--- config.mk ---
export PLATFORM = asap7
export DESIGN_NAME = restart_ctrl
export DESIGN_NICKNAME = d
export VERILOG_FILES = /design/src/rtl/restart_ctrl.sv
export SDC_FILE = /design/constraint.sdc
export NUM_CORES = 1
export LEC_CHECK = 0
export BUFFER_PORTS_ARGS = -buffer_cell BUFx2_ASAP7_75t_R
export CORE_UTILIZATION = 45
export CORNER = TC
export DETAILED_ROUTE_END_ITERATION = 16
export PLACE_DENSITY = 0.72
export SETUP_SLACK_MARGIN = 15.0
export SYNTH_ARGS = -nofsm -noshare
export SYNTH_HDL_FRONTEND = slang
export SYNTH_SLANG_ARGS = --single-unit
--- constraint.sdc ---
# times in ps, capacitances in fF
create_clock -name clk -period 390 [get_ports clk]
set_input_delay 19.5 -clock clk [delete_from_list [all_inputs] [get_ports clk]]
set_output_delay 19.5 -clock clk [all_outputs]
set_load 2 [all_outputs]
--- src/rtl/restart_ctrl.sv ---
// System restart controller: merges button, watchdog, trap and software restart
// requests into a fixed-length active-low reset and records cause and count.
module restart_ctrl #(
  parameter int HOLD_CYCLES     = 16,
  parameter int DEBOUNCE_CYCLES = 1000
) (
  input  logic        clk,
  input  logic        rst,
  input  logic        btn_in,
  input  logic        wdog_trig,
  input  logic        trap_trig,
  input  logic        wr,
  input  logic [15:0] data_in,
  output logic        sys_rst_n,
  output logic [15:0] data_out
);

  localparam int HW = $clog2(HOLD_CYCLES);
  localparam int DW = $clog2(DEBOUNCE_CYCLES);
  localparam logic [HW-1:0] HOLD_LAST = HW'(HOLD_CYCLES - 1);
  localparam logic [DW-1:0] DB_LAST   = DW'(DEBOUNCE_CYCLES - 1);

  localparam logic [2:0] C_NONE  = 3'd0;
  localparam logic [2:0] C_POWER = 3'd1;
  localparam logic [2:0] C_BTN   = 3'd2;
  localparam logic [2:0] C_WDOG  = 3'd3;
  localparam logic [2:0] C_TRAP  = 3'd4;
  localparam logic [2:0] C_SW    = 3'd5;

  typedef enum logic {HOLD, RUN} state_t;

  state_t          state;
  logic [HW-1:0]   hold_cnt;
  logic [2:0]      cause;
  logic [7:0]      count;
  logic            sync1, sync2;
  logic            db_level, db_prev;
  logic [DW-1:0]   db_cnt;
  logic            btn_event, sw_req, clr_req, any_event;
  logic [2:0]      event_code;

  // Debounced level flips only after DEBOUNCE_CYCLES consecutive differing samples.
  always_ff @(posedge clk) begin
    if (rst) begin
      sync1    <= 1'b0;
      sync2    <= 1'b0;
      db_level <= 1'b0;
      db_prev  <= 1'b0;
      db_cnt   <= '0;
    end else begin
      sync1   <= btn_in;
      sync2   <= sync1;
      db_prev <= db_level;
      if (sync2 == db_level) begin
        db_cnt <= '0;
      end else if (db_cnt == DB_LAST) begin
        db_level <= sync2;
        db_cnt   <= '0;
      end else begin
        db_cnt <= db_cnt + 1'b1;
      end
    end
  end

  assign btn_event = db_level & ~db_prev;
  assign sw_req    = wr & data_in[0];
  assign clr_req   = wr & data_in[1];
  assign any_event = btn_event | wdog_trig | trap_trig | sw_req;

  always_comb begin
    event_code = C_NONE;
    if (btn_event)      event_code = C_BTN;
    else if (wdog_trig) event_code = C_WDOG;
    else if (trap_trig) event_code = C_TRAP;
    else if (sw_req)    event_code = C_SW;
  end

  always_ff @(posedge clk) begin
    if (rst) begin
      state     <= HOLD;
      hold_cnt  <= '0;
      sys_rst_n <= 1'b0;
      cause     <= C_POWER;
      count     <= 8'd0;
    end else begin
      case (state)
        HOLD: begin
          if (hold_cnt == HOLD_LAST) begin
            state     <= RUN;
            sys_rst_n <= 1'b1;
          end else begin
            hold_cnt <= hold_cnt + 1'b1;
          end
        end
        RUN: begin
          if (any_event) begin
            state     <= HOLD;
            hold_cnt  <= '0;
            sys_rst_n <= 1'b0;
            cause     <= event_code;
            // A same-cycle clear is applied before the restart is counted.
            if (clr_req)             count <= 8'd1;
            else if (count != 8'hff) count <= count + 8'd1;
          end else if (clr_req) begin
            cause <= C_NONE;
            count <= 8'd0;
          end
        end
        default: begin
          state     <= HOLD;
          hold_cnt  <= '0;
          sys_rst_n <= 1'b0;
        end
      endcase
    end
  end

  assign data_out = {count, 5'b0, cause};

endmodule

==> results of run 1 <==
## how the worst min path moves through the flow
stage	endpoint	slack, ps	depth (start not counted)	start
finish	cause[2]	4	4	trap_trig
global route	cause[2]	0.7	4	trap_trig
CTS	sync1	1	3	btn_in
detailed placement	sync1	43	2	btn_in
global placement	sync1	43	2	btn_in
floorplan	sync1	26	1	btn_in
## power groups by stage
stage                     sequential [mW]  combinational, mW  clock (mW)
final                              0.0956             0.0105      0.0594
after detailed placement           0.0998             0.0100           0
after CTS                          0.0956             0.0104      0.0606
after global routing               0.0957             0.0112      0.0637
after global placement             0.0997            0.00984           0
after floorplan                    0.0996            0.00843           0
## per-stage QoR
stage	hold slack, ps	instance area, µm²	std cells
floorplan	25.5	21.3	164
global placement	43.0	23.4	225
detailed placement	43.3	23.4	225
CTS	1.38	24.2	234
global route	0.712	24.3	235
finish	3.74	24.3	235
## cell families after synthesis
logic type | Yosys count | synth area share
AO/OA/AOI/OAI | 32 | 0.184
XOR/XNOR | 5 | 0.0380
buffers and inverters | 32 | 0.0858
flip-flops | 31 | 0.429
other | 1 | 0.00207
AND/OR/NAND/NOR | 59 | 0.261
## synthesized netlist by cell type (all sizes together), types with 5 or more instances
library cell  number
AND2               8
AND3              13
AO21               8
AOI21              5
BUF                8
DFFHQN            31
INV               24
NAND2             13
NOR2               5
OA211              5
OR3                9
## sequential cells by signal, summed over array words and instances, names as in the netlist
name and count:
sync1 1, state 1, cause 3, sys_rst_n 1, sync2 1, db_level 1
db_prev 1, db_cnt 10, hold_cnt 4, count 8
## layer usage
layer,vias to the layer above,global-route usage
M1,579,-
M2,730,0.104
M3,55,0.111
M4,22,0.0304
M5,0,0.0296
M6,0,0
M7,-,0
## critical path: stages, from the launching register on
cell	delay [ps]
DFFHQNx1	79
OR5x1	59
OR5x1	49
OA211x2	57
NAND2x1	18
AND3x2	29
## area by class of cell
class	count	area, µm²
Inverter	24	1.08
Multi-Input combinational cell	96	10.2
Tie cell	5	0.219
Sequential cell	31	9.04
Fill cell	246	21.7
Timing Repair Buffer	22	1.60
Tap cell	50	1.46
Clock buffer	7	0.685
==> impl_metrics.ini, run 1 <==
[global_routing]
overflow = 0
grt_pass1_wl_um = 553
track_usage = 0.0563
grt_pass1_vias = 1367
grt_max_degree = 13

[clocking]
clk_path_buf_depth = 2
postCtsHoldBufs = 2
cts_tree = built
clock-root-buffer = BUFx2
cts_setup_buffers = 0
ctsHtreeMaxLevel = 2
cts_sinks = 31
cts_buffers = 5
clk_pin_slew_ps = 29
clock_latency_ps = 50
post_cts_resized = 0

[pwr]
p_int_uw = 128
power_uw = 165
ir_worst_vdd_v = 0.00134
power.net_switching_uw = 37.8
swShare = 0.229
seqPwrFrac = 0.578
powerDensity_nw_per_um2 = 6820
p_clk_frac = 0.359
leakage_nw = 20.8
combPwrFrac = 0.063

[synthesis]
ys_seq_area_frac = 0.429
syn_avg_cell_area_um2 = 0.132
yosysTopAreaCell = DFFHQNx1
synth_ff_type = DFFHQNx1
synth_seq_cells = 31
synth_cell_types = 30
yosys.area.top_type_share = 0.429
synth_area_um2 = 21.1
synth-async-reset-ratio = 0
synthesis.instances = 160
ys_warn_count = 1
ys_top_cells_by_area = DFFHQNx1 (43%), NAND2x1 (5.0%), INVx1 (4.6%), AND3x1 (4.1%), OR3x1 (3.7%)

[route]
top_layer = M5
wl_per_cell_um = 1.38
ant_nets = 0
routed_wl_um = 325
wl_m2_um = 115
first_pass_iters = 3
viasPerCell = 5.90
drt_drc_violations_left = 0
first_iter_violations = 5
wl_m3_um = 164
wl_m4_um = 27
vias = 1386

[placed_design]
dp_worst_setup_slack_ps = 85.2
dp_hpwl_um = 252
portBuffers = 19
gp_congestion = 0.492

[cells_and_area]
syn2layout_area_growth_pct = 15.1
final_nets = 207
n_antenna_cell = 0
layout-drive-gt1-share = 0.330
utilization = 0.529
layout_common_cells = DFFHQNx1 (31), BUFx2 (27), INVx1 (22)
mostFrequentLayoutCell = DFFHQNx1

[worst_setup_path]
setup.worst_path.end = count[3]
end_kind = flop
critical_path_class = reg -> reg
start_kind = flop
regToRegSetupSlack_ps = 83
cp-startpoint = count[0]
reg2reg_depth = 5
worstReg2RegStart = count[0]
r2r-end = count[3]
critical_path_required_ps = 427
cp_max_fo = 11
cp.arrival_ps = 344

[sta]
slew_violations = 0
fin_crit_ps = 307
setup_violations = 0
relSlewSlack = 0.802
tns_ps = 0
finClkSkew_ps = 4.34
worst_slew_pin_slew_ps = 63.5
min_period_over_period = 0.786
setup_ws_ps = 83.5
hold_violations = 0
fmax_mhz = 3260
rsz0062_at_grt = false

[floorplan]
rows = 25
die_w_um = 8.84
core_um2 = 45.9
die_h_um = 8.84
io_pins = 39
die-area_um2 = 78.2
start_util = 0.459

[worst_hold_path]
worstHoldPathType = in -> reg

[status]
outcome = finished clean

[job]
drv_cap = 0
Power figures use the tool's default switching activity.
==> inputs of run 2 (changes only) <==
--- a/config.mk
+++ b/config.mk
@@ -9,7 +9,7 @@
 export CORE_UTILIZATION = 45
 export CORNER = TC
 export DETAILED_ROUTE_END_ITERATION = 16
-export PLACE_DENSITY = 0.72
+export PLACE_DENSITY = 0.74
 export SETUP_SLACK_MARGIN = 15.0
 export SYNTH_ARGS = -nofsm -noshare
 export SYNTH_HDL_FRONTEND = slang
==> constraint.sdc (replaced) <==
# times in ps, capacitances in fF
create_clock -name clk -period 248 [get_ports clk]
set_input_delay 12.4 -clock clk [delete_from_list [all_inputs] [get_ports clk]]
set_output_delay 12.4 -clock clk [all_outputs]
set_load 2 [all_outputs]
==> impl_metrics.ini, run 2 (synthesized netlist as in run 1, its figures left out) <==
[sta]
rsz0062_at_grt = true
setup_ws_ps = -18.6
setup_violations = 5
relSlewSlack = 0.831
fin_crit_ps = 267
whs_ps = 2.59
slew_violations = 0
finClkSkew_ps = 5.54
worst_slew_pin_slew_ps = 53.9
tns_ps = -62.6
hold_violations = 0
fmax_mhz = 3750
min_period_over_period = 1.08

[floorplan]
die-area_um2 = 78.2
die_w_um = 8.84
core_um2 = 45.9
rows = 25
io_pins = 39
die_h_um = 8.84
start_util = 0.459

[route]
wl_per_cell_um = 1.41
wl_m3_um = 202
wl_m4_um = 28
viasPerCell = 5.77
routed_wl_um = 379
first_pass_iters = 2
vias = 1552
wl_m2_um = 136
ant_nets = 0
first_iter_violations = 21
drt_drc_violations_left = 0
top_layer = M5

[global_routing]
track_usage = 0.0645
overflow = 0
grt_max_degree = 11
grt_pass1_vias = 1558
grt_pass1_wl_um = 643

[clocking]
cts_sinks = 31
clock-root-buffer = BUFx2
clk_path_buf_depth = 2
clk_pin_slew_ps = 33
clock_latency_ps = 52
ctsHtreeMaxLevel = 2
cts_tree = built
cts_buffers = 5

[pwr]
powerDensity_nw_per_um2 = 9870
leakage_nw = 27.2
power_uw = 270
ir_worst_vdd_v = 0.00203

[cells_and_area]
largest_reg_flops = 10
layout_common_cells = DFFHQNx1 (31), BUFx2 (31), BUFx3 (26)
regMostFlops = db_cnt
layout-drive-gt1-share = 0.438
reg_top3 = db_cnt x10, count x8, hold_cnt x4
utilization = 0.597
final_nets = 240
n_antenna_cell = 0
num-fill-cells = 235
syn2layout_area_growth_pct = 29.9

[worst_hold_path]
worstHoldPathType = in -> reg

[job]
drv_cap = 0

[status]
violations = negative setup slack
outcome = finished, violations left

[placed_design]
dp_hpwl_um = 273
dp_worst_setup_slack_ps = -21.1
portBuffers = 19
gp_congestion = 0.493

[worst_setup_path]
end_kind = flop
critical_path_required_ps = 286
critical_path_class = reg -> reg
start_kind = flop
cp.arrival_ps = 305
cp_max_fo = 6
-- run 2: changes by cell type in the layout (fill, tap and decap cells not counted) --
cell and delta:
INVx2 +1, OA211x2 +1, AND2x4 +1, INVx1 -1
BUFx6f +2, AND2x2 -1, INVx3 +1, BUFx3 +26
BUFx2 +4
-- run 2: worst max-delay path, cell delays in order, from the launching register on --
cell,delay (ps)
DFFHQNx1,58
OR5x1,53
OR5x1,42
OA211x2,54
NAND2x1,16
AND3x2,28
-- run 2: power by group --
| group | leakage (nW) | switching, mW | internal, mW |
|---|---|---|---|
| combinational | 19.5 | 0.0107 | 0.0103 |
| sequential | 6.81 | 0.00148 | 0.149 |
| clock | 0.861 | 0.0529 | 0.0462 |
| total | 27.2 | 0.0651 | 0.205 |
-- run 2: repair_timing --
action                                  CTS  global route
setup buffers                             5             8
hold endpoints to repair                  4             0
pin swaps                                 7             7
gates resized for setup                   3             2
gates cloned                              1             0
endpoints found under the setup margin    9            12
hold buffers                              7             0
-- run 2: final timing paths --
kind,from,endpoint,slack [ps],depth (start not counted)
worst min register to register,sync1,sync2,43,1
worst min-delay path,wdog_trig,cause[2],3,4
worst max-delay path,count[4],count[2],-19,5
worst max register to register,count[4],count[2],-19,5
-- run 2: layout make-up --
type                       count  area (µm²)  area share
clock buffer                   7       0.685      0.0250
clock inverter                 1      0.0729     0.00266
inverter                      24        1.09      0.0399
multi-input combinational     97        10.4       0.378
sequential                    31        9.04       0.330
tap                           50        1.46      0.0532
tie                            5       0.219     0.00798
timing repair buffer          54        4.46       0.163
-- run 2: per-layer routing --
layer	track usage	vias up
M5	0.0240	0
M3	0.139	67
M7	0	-
M1	-	649
M4	0.0250	18
M2	0.124	818
M6	0	0
-- run 2: per-stage QoR --
stage / area [µm²] / instances
2_1_floorplan: 21.3 / 164
3_3_place_gp: 24.9 / 242
3_5_place_dp: 24.9 / 242
4_1_cts: 26.9 / 263
5_1_grt: 27.4 / 269
6_report: 27.4 / 269
